[src/rtl/fir_ctrl_pkg.sv]
// Shared types for the FIR coefficient loader: controller states and tap-index width helper.
package fir_ctrl_pkg;

  typedef enum logic [2:0] {
    IDLE,
    LOAD,
    ZFILL,
    DRAIN,
    FLUSH
  } fir_state_e;

  // Width able to hold 0..ntaps inclusive.
  function automatic int unsigned cw_of(input int unsigned ntaps);
    return $clog2(ntaps + 1);
  endfunction

endpackage

[src/rtl/fir_tap_writer.sv]
// Registered tap-write port: strobe, index and data presented to the tap chain one cycle after request.
module fir_tap_writer #(
  parameter int unsigned CW = 3,
  parameter int unsigned TW = 12
) (
  input  logic          i_clk,
  input  logic          i_reset_n,
  input  logic          i_wr,
  input  logic [CW-1:0] i_idx,
  input  logic [TW-1:0] i_data,
  output logic          o_tap_wr,
  output logic [CW-1:0] o_tap_idx,
  output logic [TW-1:0] o_tap_data
);

  logic          r_wr;
  logic [CW-1:0] r_idx;
  logic [TW-1:0] r_data;

  always_ff @(posedge i_clk) begin
    if (!i_reset_n) begin
      r_wr   <= 1'b0;
      r_idx  <= '0;
      r_data <= '0;
    end else begin
      r_wr <= i_wr;
      if (i_wr) begin
        r_idx  <= i_idx;
        r_data <= i_data;
      end
    end
  end

  assign o_tap_wr   = r_wr;
  assign o_tap_idx  = r_idx;
  assign o_tap_data = r_data;

endmodule

[src/rtl/fir_coef_loader.sv]
// Coefficient-reload controller for the systolic FIR chain; owns sample clock-enable and tap writes.
// Post-load delay-line flush is built only when FIR_FLUSH_EN is defined.
module fir_coef_loader
  import fir_ctrl_pkg::*;
#(
  parameter  int unsigned NTAPS = 5,
  parameter  int unsigned IW    = 12,
  parameter  int unsigned TW    = IW,
  localparam int unsigned CW    = cw_of(NTAPS)
) (
  input  logic          i_clk,
  input  logic          i_reset_n,
  input  logic          i_coef_valid,
  output logic          o_coef_ready,
  input  logic [TW-1:0] i_coef,
  input  logic          i_coef_last,
  input  logic          i_sample_valid,
  output logic          o_sample_ready,
  input  logic [IW-1:0] i_sample,
  output logic          o_fir_ce,
  output logic [IW-1:0] o_fir_sample,
  output logic          o_tap_wr,
  output logic [CW-1:0] o_tap_idx,
  output logic [TW-1:0] o_tap_data,
  output logic          o_busy,
  output logic          o_err
);

  fir_state_e    r_state;
  logic [CW-1:0] r_cnt;
  logic          r_err;
  logic          r_busy;
  logic          r_coef_ready;

  fir_state_e    w_state_nxt;
  fir_state_e    w_done_state;
  logic [CW-1:0] w_cnt_nxt;
  logic          w_err_nxt;
  logic          w_wr;
  logic [CW-1:0] w_idx;
  logic [TW-1:0] w_data;
  logic          w_accept;
  logic          w_last_idx;

  assign w_accept   = i_coef_valid && r_coef_ready;
  assign w_last_idx = (r_cnt == CW'(NTAPS - 1));

`ifdef FIR_FLUSH_EN
  assign w_done_state = FLUSH;
`else
  assign w_done_state = IDLE;
`endif

  always_ff @(posedge i_clk) begin
    if (!i_reset_n) begin
      r_state      <= IDLE;
      r_cnt        <= '0;
      r_err        <= 1'b0;
      r_busy       <= 1'b0;
      r_coef_ready <= 1'b0;
    end else begin
      r_state      <= w_state_nxt;
      r_cnt        <= w_cnt_nxt;
      r_err        <= w_err_nxt;
      r_busy       <= (w_state_nxt != IDLE);
      r_coef_ready <= (w_state_nxt == LOAD) || (w_state_nxt == DRAIN);
    end
  end

  // Next-state, counter and tap-write request; r_cnt doubles as flush counter.
  always_comb begin
    w_state_nxt = r_state;
    w_cnt_nxt   = r_cnt;
    w_err_nxt   = r_err;
    w_wr        = 1'b0;
    w_idx       = r_cnt;
    w_data      = '0;
    case (r_state)
      IDLE: begin
        if (i_coef_valid) begin
          w_state_nxt = LOAD;
          w_cnt_nxt   = '0;
        end
      end
      LOAD: begin
        if (w_accept) begin
          w_wr      = 1'b1;
          w_data    = i_coef;
          w_cnt_nxt = r_cnt + CW'(1);
          if (i_coef_last && w_last_idx) begin
            w_err_nxt   = 1'b0;
            w_state_nxt = w_done_state;
            w_cnt_nxt   = '0;
          end else if (i_coef_last) begin
            w_err_nxt   = 1'b1;
            w_state_nxt = ZFILL;
          end else if (w_last_idx) begin
            w_err_nxt   = 1'b1;
            w_state_nxt = DRAIN;
          end
        end
      end
      ZFILL: begin
        w_wr      = 1'b1;
        w_cnt_nxt = r_cnt + CW'(1);
        if (w_last_idx) begin
          w_state_nxt = w_done_state;
          w_cnt_nxt   = '0;
        end
      end
      DRAIN: begin
        if (w_accept && i_coef_last) begin
          w_state_nxt = w_done_state;
          w_cnt_nxt   = '0;
        end
      end
      FLUSH: begin
        w_cnt_nxt = r_cnt + CW'(1);
        if (w_last_idx) begin
          w_state_nxt = IDLE;
          w_cnt_nxt   = '0;
        end
      end
      default: begin
        w_state_nxt = IDLE;
        w_cnt_nxt   = '0;
      end
    endcase
  end

  // Sample path passes straight through in IDLE; zeros are pushed while flushing.
  assign o_sample_ready = i_reset_n && (r_state == IDLE);
  assign o_fir_ce       = i_reset_n && (((r_state == IDLE) && i_sample_valid) || (r_state == FLUSH));
  assign o_fir_sample   = (i_reset_n && (r_state == IDLE)) ? i_sample : '0;
  assign o_coef_ready   = r_coef_ready;
  assign o_busy         = r_busy;
  assign o_err          = r_err;

  fir_tap_writer #(
    .CW (CW),
    .TW (TW)
  ) u_tap_writer (
    .i_clk      (i_clk),
    .i_reset_n  (i_reset_n),
    .i_wr       (w_wr),
    .i_idx      (w_idx),
    .i_data     (w_data),
    .o_tap_wr   (o_tap_wr),
    .o_tap_idx  (o_tap_idx),
    .o_tap_data (o_tap_data)
  );

endmodule
[config.mk]
export PLATFORM = ihp-sg13g2
export DESIGN_NAME = fir_coef_loader
export DESIGN_NICKNAME = d
export VERILOG_FILES = /design/src/rtl/fir_ctrl_pkg.sv /design/src/rtl/fir_tap_writer.sv /design/src/rtl/fir_coef_loader.sv
export SDC_FILE = /design/constraint.sdc
export NUM_CORES = 1
export LEC_CHECK = 0
export BUFFER_PORTS_ARGS = -buffer_cell sg13g2_buf_2
export CORE_AREA = 20 20 94 97
export CTS_BUF_LIST = sg13g2_buf_8
export DETAILED_ROUTE_END_ITERATION = 10
export DIE_AREA = 0 0 114 117
export PLACE_DENSITY = 0.81
export SLEW_MARGIN = 0
export SYNTH_ARGS = -nofsm -noshare
export SYNTH_HDL_FRONTEND = slang
export SYNTH_SLANG_ARGS = --single-unit
[constraint.sdc]
create_clock -name i_clk -period 1.3 [get_ports i_clk]
set_clock_uncertainty 0.15 [all_clocks]
set_input_delay 0 -clock i_clk [delete_from_list [all_inputs] [get_ports i_clk]]
set_output_delay 0 -clock i_clk [all_outputs]
set_load 0.02 [all_outputs]
==> results of run 1 <==
-- per-stage QoR --
| step | utilization [%] | power [µW] | setup slack, ps | instance area (µm²) | instances |
|---|---|---|---|---|---|
| 6_report | 64.8 | 1750 | 67.7 | 3420 | 253 |
| 5_1_grt | 64.8 | 1800 | 5.00 | 3420 | 253 |
| 4_1_cts | 64.6 | 1750 | 39.0 | 3410 | 253 |
| 3_5_place_dp | 57.8 | 1260 | 105 | 3050 | 233 |
| 3_3_place_gp | 57.8 | 1260 | 117 | 3050 | 233 |
| 2_1_floorplan | - | 1180 | 92.7 | 2540 | 167 |
-- cells in the mapped netlist, types with 2 or more instances --
master / n / share of area, %
nand3_1: 3 / 1.1
nor3_1: 4 / 1.5
dfrbpq_1: 24 / 50
nor2_2: 2 / 0.92
inv_1: 5 / 1.1
nand2_1: 5 / 1.5
a21o_1: 2 / 1.1
buf_8: 2 / 2.0
or2_1: 2 / 0.77
and2_1: 15 / 5.7
nor2b_1: 3 / 1.1
a22oi_1: 15 / 6.9
o21ai_1: 6 / 2.3
buf_2: 3 / 1.1
nor2_1: 24 / 7.3
a21oi_1: 10 / 3.8
a221oi_1: 4 / 2.4
mux2_1: 2 / 1.5
buf_1: 2 / 0.61
-- final cells by class --
cell class              count  area (µm²)
clock buffers               5         118
fillers                   274        1860
inverters                   6        45.4
multi-input cells         104        1000
flip-flops and latches     24        1180
tie cells                  24         174
repair buffers             90         904
-- power by group --
| part | switching [µW] | internal, µW |
|---|---|---|
| clock | 181 | 284 |
| sequential | 11.1 | 1030 |
| combinational | 128 | 115 |
| total | 319 | 1430 |
-- critical path: cells and delay by family --
family | cells | cell delay, ps
AND/OR/NAND/NOR | 2 | 200
AO/OA/AOI/OAI | 3 | 440
buffers and inverters | 2 | 480
-- layer usage --
layer,routed length (µm),track usage (%)
Metal5,0,0
Metal4,102,0
Metal3,2550,9.46
Metal2,3180,16.2
-- state kept, by name, indices dropped and copies added, names as in the netlist --
signal	flops
r_cnt	3
u_tap_writer.o_tap_data	12
u_tap_writer.o_tap_wr	1
o_coef_ready	1
o_err	1
u_tap_writer.o_tap_idx	3
r_state	2
o_busy	1
-- kinds of logic after synthesis --
group / synth area share, %
other: 0.306
muxes: 1.53
DFF: 49.6
xor gates and xnor gates: 0.612
and+or+nand+nor: 23.3
buffers and inverters: 8.19
AOI/OAI and AO/OA: 16.5
-- repair_timing --
action,4_1_cts,5_1_grt
hold endpoints to repair,19,0
gates resized for setup,0,3
hold buffers,15,0
setup endpoints to repair,0,17
-- worst min path at each step --
stage	end
finish	o_fir_sample[9]
global route	o_fir_sample[10]
CTS	o_fir_sample[1]
detailed placement	u_tap_writer.o_tap_data[8]
global placement	u_tap_writer.o_tap_data[4]
floorplan	u_tap_writer.o_tap_idx[1]
==> summary.txt, run 1 <==
CTS buffer count: 5
Starting Density: 45.0%
DR vias/cell: 5.28
clock latency on the worst-skew pair: 140 ps
Rel. slew slack: 93.6%
CTS Root Cell: buf_8
Pwr Density: 513 mW/mm²
gpl congestion: 0.629
residual DRC count: 0
slowest stage delay, CP: 360 ps
drt pass-1 iters: 4
fraction of layout cells with a size suffix above 1: 29.2%
dpl hpwl: 4410 µm
Ports: 62
Hold Crit Class: primary input to output port
arrival time worst endpoint: 1110 ps
Hold Crit Depth: 3
hold_sp: i_sample[9]
Yosys Warn Count: 1
R2R depth: 6
Netlist cell types: 30
crit path time final: 1230 ps
Worst Tran Pin Value: 160 ps
crit path kind: primary input to flop
full die area: 0.0133 mm²
sequential share of the synthesized area: 49.6%
worst vdd ir: 2460 µV
CTS H-tree depth: 2
vias in the first global route: 1334
initial antenna violation count: 0
Die Y: 117 µm
synthesis-stage register bit count: 24
fmax: 0.811 GHz
Syn Std Cell Area: 0.00237 mm²
status: complete, no violations
die width: 114 µm
Rows: 19
Starting DRT DRC Count: 72
Setup violations, final: 0
static leakage: 0.138 µW
most frequent cells in the layout: buf_2, nor2_1, dfrbpq_1, tiehi
Routed WL per cell: 23.0 µm
first-pass GRT wire length: 8880 µm
pins over their fanout limit: 0
Setup crit end: r_cnt[2]
crit path from: i_coef_last
DR vias: 1336
clk slew on worst S/H paths: 30 ps
setup TNS: 0 ps
Slowest cell on crit path: dlygate4sd3_1
antenna-violating nets left: 0
most used cell, CP: a221oi_1
final net count: 284
cells along the critical path: dlygate4sd3_1, buf_2, nand2b_2, a221oi_1, nor2_1, a221oi_1, a21o_1
r2r setup slk: 90 ps
largest net degree at the start of global routing: 9
Most used DFF post-synth: dfrbpq_1
Max-cap violations: 0
RSZ-0062 raised after global routing: no
TAP cells: 0
Required @ worst endpoint: 1180 ps
crit share post-route: 94.8%
RR Endpoint: r_cnt[2]
worst hold slack: 59.5 ps
Crit. End Element: flop
most common cell after layout, fill and taps aside: buf_2
startpoint class of the critical path: primary input
synthesized instance count: 144
GRT Util Overall: 6.24%
postcts setup bufs: 0
Slew Viols, Final: 0
core area: 0.00527 mm²
Reg2Reg Launch Point: o_coef_ready
CTS tree: done
Fin. Hold Viols: 0
# port buffers: 61
CTS Buffer Depth: 2
ant diodes: 0
area growth from synthesis to layout: 44.1%
Avg Cell Area, Syn: 16.5 µm²
total wire length: 5830 µm
clk sinks: 24
Critical Path Fanout Max: 8
Overflow after GRT: 0
Power figures use the tool's default switching activity.
==> run 2, diff against run 1 <==
--- a/config.mk
+++ b/config.mk
@@ -5,12 +5,12 @@
 export SDC_FILE = /design/constraint.sdc
 export NUM_CORES = 1
 export LEC_CHECK = 0
-export BUFFER_PORTS_ARGS = -buffer_cell sg13g2_buf_2
-export CORE_AREA = 20 20 94 97
+export CORE_AREA = 20 20 86 106
 export CTS_BUF_LIST = sg13g2_buf_8
 export DETAILED_ROUTE_END_ITERATION = 10
-export DIE_AREA = 0 0 114 117
-export PLACE_DENSITY = 0.81
+export DIE_AREA = 0 0 106 126
+export DONT_BUFFER_PORTS = 1
+export PLACE_DENSITY = 0.67
 export SLEW_MARGIN = 0
 export SYNTH_ARGS = -nofsm -noshare
 export SYNTH_HDL_FRONTEND = slang
==> summary.txt, run 2 (same netlist as run 1, synthesis figures left out) <==
status: complete, no violations
clock latency on the worst-skew pair: 140 ps (about the same)
Fin. Hold Viols: 0 (unchanged)
most frequent cells in the layout: dlygate4sd3_1, nor2_1, tiehi
Rel. slew slack: 91.3% (-2.3 points)
drt pass-1 iters: 4 (unchanged)
total wire length: 6050 µm (+3.7%)
Switching Share: 17.9% (-0.34 points)
antenna-violating nets left: 0 (unchanged)
R2R depth: 5 (-1)
Crit. End Element: flop
RSZ-0062 raised after global routing: no
startpoint class of the critical path: flop
RR Endpoint: r_cnt[2]
residual DRC count: 0 (unchanged)
WHS Endpoint: o_fir_ce
Setup violations, final: 0 (unchanged)
crit path kind: flop to flop
Starting Density: 43.4% (-1.6 points)
GRT Util Overall: 6.36% (+0.11 points)
CTS Buffer Depth: 2 (unchanged)
Critical Path Fanout Max: 6 (-2)
initial antenna violation count: 0 (unchanged)
static leakage: 0.166 µW (+21%)
final net count: 242 (-15%)
P_int: 1420 µW (-1.2%)
CTS buffer count: 5 (unchanged)
sequential power share: 61.7% (+2.1 points)
Placed Cells: 176 (-24%)
area growth from synthesis to layout: 32.1%
DR vias/cell: 5.94 (+12%)
Starting DRT DRC Count: 48 (-33%)
pins over their fanout limit: 0 (unchanged)
Slew Viols, Final: 0 (unchanged)
max reg flops: 12 (unchanged)
CTS tree: done
gpl congestion: 0.529 (-16%)
P_sw: 308 µW (-3.4%)
first-pass GRT wire length: 8850 µm (-0.41%)
Hold Crit Class: primary input to output port
crit share post-route: 93.2% (-1.6 points)
Die Y: 126 µm (+7.7%)
dpl hpwl: 4540 µm (+2.9%)
r2r setup slk: 90 ps (about the same)
Routed WL per cell: 28.7 µm (+24%)
arrival time worst endpoint: 1090 ps (-20 ps)
largest net degree at the start of global routing: 9 (unchanged)
ant diodes: 0 (unchanged)
fillers: 299 (+9.1%)
Ports: 62 (unchanged)
Overflow after GRT: 0 (unchanged)
DR vias: 1253 (-6.2%)
die width: 106 µm (-7.0%)
Max-cap violations: 0 (unchanged)
crit path time final: 1210 ps (-21.1 ps)
Required @ worst endpoint: 1180 ps (about the same)
CTS H-tree depth: 2 (unchanged)
full die area: 0.0134 mm² (+0.13%)
most common cell after layout, fill and taps aside: dlygate4sd3_1
clk slew on worst S/H paths: 30 ps (about the same)
core area: 0.00547 mm² (+3.7%)
Rows: 22 (+3)
vias in the first global route: 1199 (-10%)
worst vdd ir: 5230 µV (+110%)
Reg2Reg Launch Point: r_cnt[0]
setup TNS: 0 ps (unchanged)
hold_sp: i_sample_valid
clock network power share: 26.6% (about the same)
Worst Tran Pin Value: 219 ps (+58.4 ps)
CTS Root Cell: buf_8
Pwr Density: 550 mW/mm² (+7.3%)
fmax: 0.826 GHz (+1.7%)
Combinational Power Share: 11.8% (-2.1 points)
Layout Utilization: 57.3% (-7.5 points)
TAP cells: 0 (unchanged)
Non-Filler Instances: 211 (-17%)
Hold Crit Depth: 2 (-1)
clk sinks: 24 (unchanged)
fraction of layout cells with a size suffix above 1: 9.00% (-20 points)
# port buffers: 0 (-100%)
==> run 2: changes by cell type in the layout (fill, tap and decap cells not counted), sizes merged <==
| cell | before | now |
|---|---|---|
| buf | 80 | 26 |
| dlygate4sd3 | 15 | 27 |
==> run 2: stage by stage <==
stage | hold slack, ps | area, µm² | worst slack [ps] | power, µW
CTS | -154 | 3070 | 29.5 | 1720
floorplan | -63.5 | 2540 | 92.7 | 1180
global placement | -55.1 | 2520 | 145 | 1200
global route | 17.0 | 3130 | 36.3 | 1780
finish | 11.1 | 3130 | 88.8 | 1720
detailed placement | -56.8 | 2520 | 46.3 | 1210
==> run 2: how the worst max path moves through the flow <==
stage | start | endpoint | slack [ps]
finish | r_cnt[0] | r_cnt[2] | 90
global route | r_state[2] | o_fir_sample[11] | 40
CTS | o_coef_ready | r_cnt[0] | 30
detailed placement | o_coef_ready | r_cnt[0] | 50
global placement | r_state[1] | u_tap_writer.o_tap_data[7] | 150
floorplan | o_coef_ready | r_cnt[2] | 90
==> run 2: critical path, cell delays in order (launching register included) <==
cell	delay (ps)
dfrbpq_1	220
nor2_2	90
a21oi_1	150
nand3_1	180
a221oi_1	170
a21o_1	130
==> run 2: cell type report <==
class | instances | area [µm²] | share of cell area, %
inverter | 6 | 45.4 | 1.45
tie | 24 | 174 | 5.56
sequential | 24 | 1180 | 37.6
timing repair buffer | 48 | 610 | 19.5
clock buffer | 5 | 118 | 3.76
multi-input combinational | 104 | 1010 | 32.1
==> run 2: what timing repair did <==
item,4_1_cts,5_1_grt
pin swaps,0,2
setup buffers,0,3
endpoints found under the setup margin,8,24
resized for setup,1,10
hold buffers,26,1
gates cloned,0,0
hold endpoints to repair,35,5
==> run 2: power by group through the flow <==
stage | Clock (µW) | Combinational, µW | Sequential (µW)
after floorplan | 0 | 120 | 1060
after global placement | 0 | 132 | 1070
after detailed placement | 0 | 137 | 1070
after CTS | 468 | 188 | 1060
after global routing | 493 | 219 | 1060
final | 458 | 203 | 1060
==> run 2: layer usage <==
| layer | up-vias | GRT usage, % | routed length [µm] |
|---|---|---|---|
| Metal1 | 633 | - | - |
| Metal2 | 584 | 19.2 | 3780 |
| Metal3 | 36 | 7.65 | 2140 |
| Metal4 | 0 | 0 | 134 |
| Metal5 | - | 0 | 0 |
==> run 3, diff against run 2 <==
--- a/config.mk
+++ b/config.mk
@@ -5,12 +5,13 @@
 export SDC_FILE = /design/constraint.sdc
 export NUM_CORES = 1
 export LEC_CHECK = 0
-export CORE_AREA = 20 20 86 106
+export ABC_CLOCK_PERIOD_IN_PS = 1300
+export CORE_AREA = 20 20 92 113
 export CTS_BUF_LIST = sg13g2_buf_8
 export DETAILED_ROUTE_END_ITERATION = 10
-export DIE_AREA = 0 0 106 126
+export DIE_AREA = 0 0 112 133
 export DONT_BUFFER_PORTS = 1
-export PLACE_DENSITY = 0.67
+export PLACE_DENSITY = 0.6
 export SLEW_MARGIN = 0
 export SYNTH_ARGS = -nofsm -noshare
 export SYNTH_HDL_FRONTEND = slang
==> summary.txt, run 3 (same netlist as run 1, synthesis figures left out) <==
dpl hpwl: 4360 µm (-4.0%)
area growth from synthesis to layout: 31.2%
Hold Crit Class: primary input to output port
ant diodes: 0 (unchanged)
fmax: 0.816 GHz (-1.2%)
Multi-input gate area: 0.00101 mm² (+0.54%)
r2r setup slk: 70 ps (about the same)
Overflow after GRT: 0 (unchanged)
total power: 1720 µW (about the same)
Metal3 Routed Length: 1990 µm (-6.9%)
total wire length: 5690 µm (-5.9%)
Required @ worst endpoint: 1180 ps (about the same)
CTS Buffer Depth: 2 (unchanged)
CTS H-tree depth: 2 (unchanged)
Critical Path Fanout Max: 7 (+1)
wl on Metal2: 3480 µm (-7.9%)
DR vias/cell: 5.85 (-1.6%)
full die area: 0.0149 mm² (+12%)
fraction of layout cells with a size suffix above 1: 11.1% (+2.1 points)
most frequent cells in the layout: dlygate4sd3_1, nor2_1, tiehi
RR Endpoint: r_cnt[2]
DR vias: 1210 (-3.4%)
crit share post-route: 94.3% (+1.1 points)
largest net degree at the start of global routing: 9 (unchanged)
Worst Tran Pin Value: 224 ps (+5.62 ps)
worst hold slack: 9.97 ps (-1.11 ps)
Max Used Layer: Metal4
Slew Viols, Final: 0 (unchanged)
clk sinks: 24 (unchanged)
CTS Root Cell: buf_8
register area: 0.00118 mm² (-0.15%)
Fin. Hold Viols: 0 (unchanged)
Reg2Reg Launch Point: r_state[1]
Setup violations, final: 0 (unchanged)
status: complete, no violations
crit path from: r_state[1]
Post-DP Area: 0.00250 mm² (-0.86%)
Crit. End Element: flop
static leakage: 0.210 µW (+26%)
clk slew on worst S/H paths: 30 ps (about the same)
arrival time worst endpoint: 1100 ps (about the same)
vias in the first global route: 1125 (-6.2%)
# port buffers: 0 (unchanged)
residual DRC count: 0 (unchanged)
Die Y: 133 µm (+5.6%)
Pwr Density: 554 mW/mm² (+0.72%)
Ports: 62 (unchanged)
most common cell after layout, fill and taps aside: dlygate4sd3_1
fillers: 376 (+26%)
Placed Cells: 173 (-1.7%)
startpoint class of the critical path: flop
first-pass GRT wire length: 8310 µm (-6.1%)
Rel. slew slack: 91.1% (-0.22 points)
Layout Utilization: 50.0% (-7.3 points)
WHS Endpoint: o_fir_ce
Max-cap violations: 0 (unchanged)
crit path time final: 1230 ps (+14.6 ps)
pins over their fanout limit: 0 (unchanged)
Starting DRT DRC Count: 82 (+71%)
Hold Crit Depth: 2 (unchanged)
CTS buffer count: 5 (unchanged)
drt pass-1 iters: 4 (unchanged)
crit path kind: flop to flop
antenna-violating nets left: 0 (unchanged)
fin area: 0.00311 mm² (-0.69%)
final net count: 238 (-1.7%)
GRT Util Overall: 5.31% (-1.0 points)
Rows: 23 (+4.5%)
CTS tree: done
max reg flops: 12 (unchanged)
die width: 112 µm (+5.7%)
clock latency on the worst-skew pair: 140 ps (about the same)
TAP cells: 0 (unchanged)
worst vdd ir: 4240 µV (-19%)
gpl congestion: 0.560 (+5.8%)
Non-Filler Instances: 207 (-1.9%)
core area: 0.00622 mm² (+14%)
Starting Density: 38.1% (-5.2 points)
Metal4 WL post-DR: 228 µm (+70%)
Routed WL per cell: 27.5 µm (-4.0%)
R2R depth: 5 (unchanged)
initial antenna violation count: 0 (unchanged)
hold_sp: i_sample_valid
==> run 3: cell types whose count changed in the layout (fill, tap and decap cells not counted), moves of 2 or more <==
cell	delta
and2_1	-5
and2_2	+5
buf_1	-5
buf_2	+2
buf_4	-2
==> run 3: how the worst max path moves through the flow <==
stage	endpoint
floorplan	r_cnt[2]
global placement	r_cnt[2]
detailed placement	u_tap_writer.o_tap_data[4]
CTS	u_tap_writer.o_tap_data[4]
global route	o_fir_sample[3]
finish	r_cnt[2]
==> run 3: repair_timing <==
item	4_1_cts	5_1_grt
hold endpoints to repair	33	0
pin swaps	0	1
hold buffers	27	0
resized for setup	2	14
setup buffers	0	2
setup endpoints to repair	8	24
==> run 3: power by group <==
part | internal (µW) | switching, µW
logic | 98.6 | 104
registers | 1030 | 27.4
clock network | 284 | 176
total | 1420 | 307
==> run 3: through the flow <==
step / worst slack, ps / TNS, ps
2_1_floorplan: 92.7 / 0
3_3_place_gp: 112 / 0
3_5_place_dp: 48.8 / 0
4_1_cts: 11.5 / 0
5_1_grt: -1.47 / -2.43
6_report: 74.2 / 0
==> run 3: area by class of cell <==
cell class,instances,share of cell area [%]
sequential,24,37.8
inverter,6,1.46
clock buffer,5,3.79
multi-input combinational,104,32.5
timing repair buffer,44,18.8
tie,24,5.60
==> run 3: worst max-delay path, stage by stage, from the launching register on <==
cell	delay (ps)
dfrbpq_1	240
buf_1	120
a21oi_1	150
nand3_1	170
a221oi_1	150
a21o_1	130
==> run 3: metal layers <==
metal | up-vias | GRT usage [%]
Metal3 | 41 | 6.66
Metal1 | 623 | -
Metal4 | 0 | 0
Metal2 | 546 | 15.8
Metal5 | - | 0
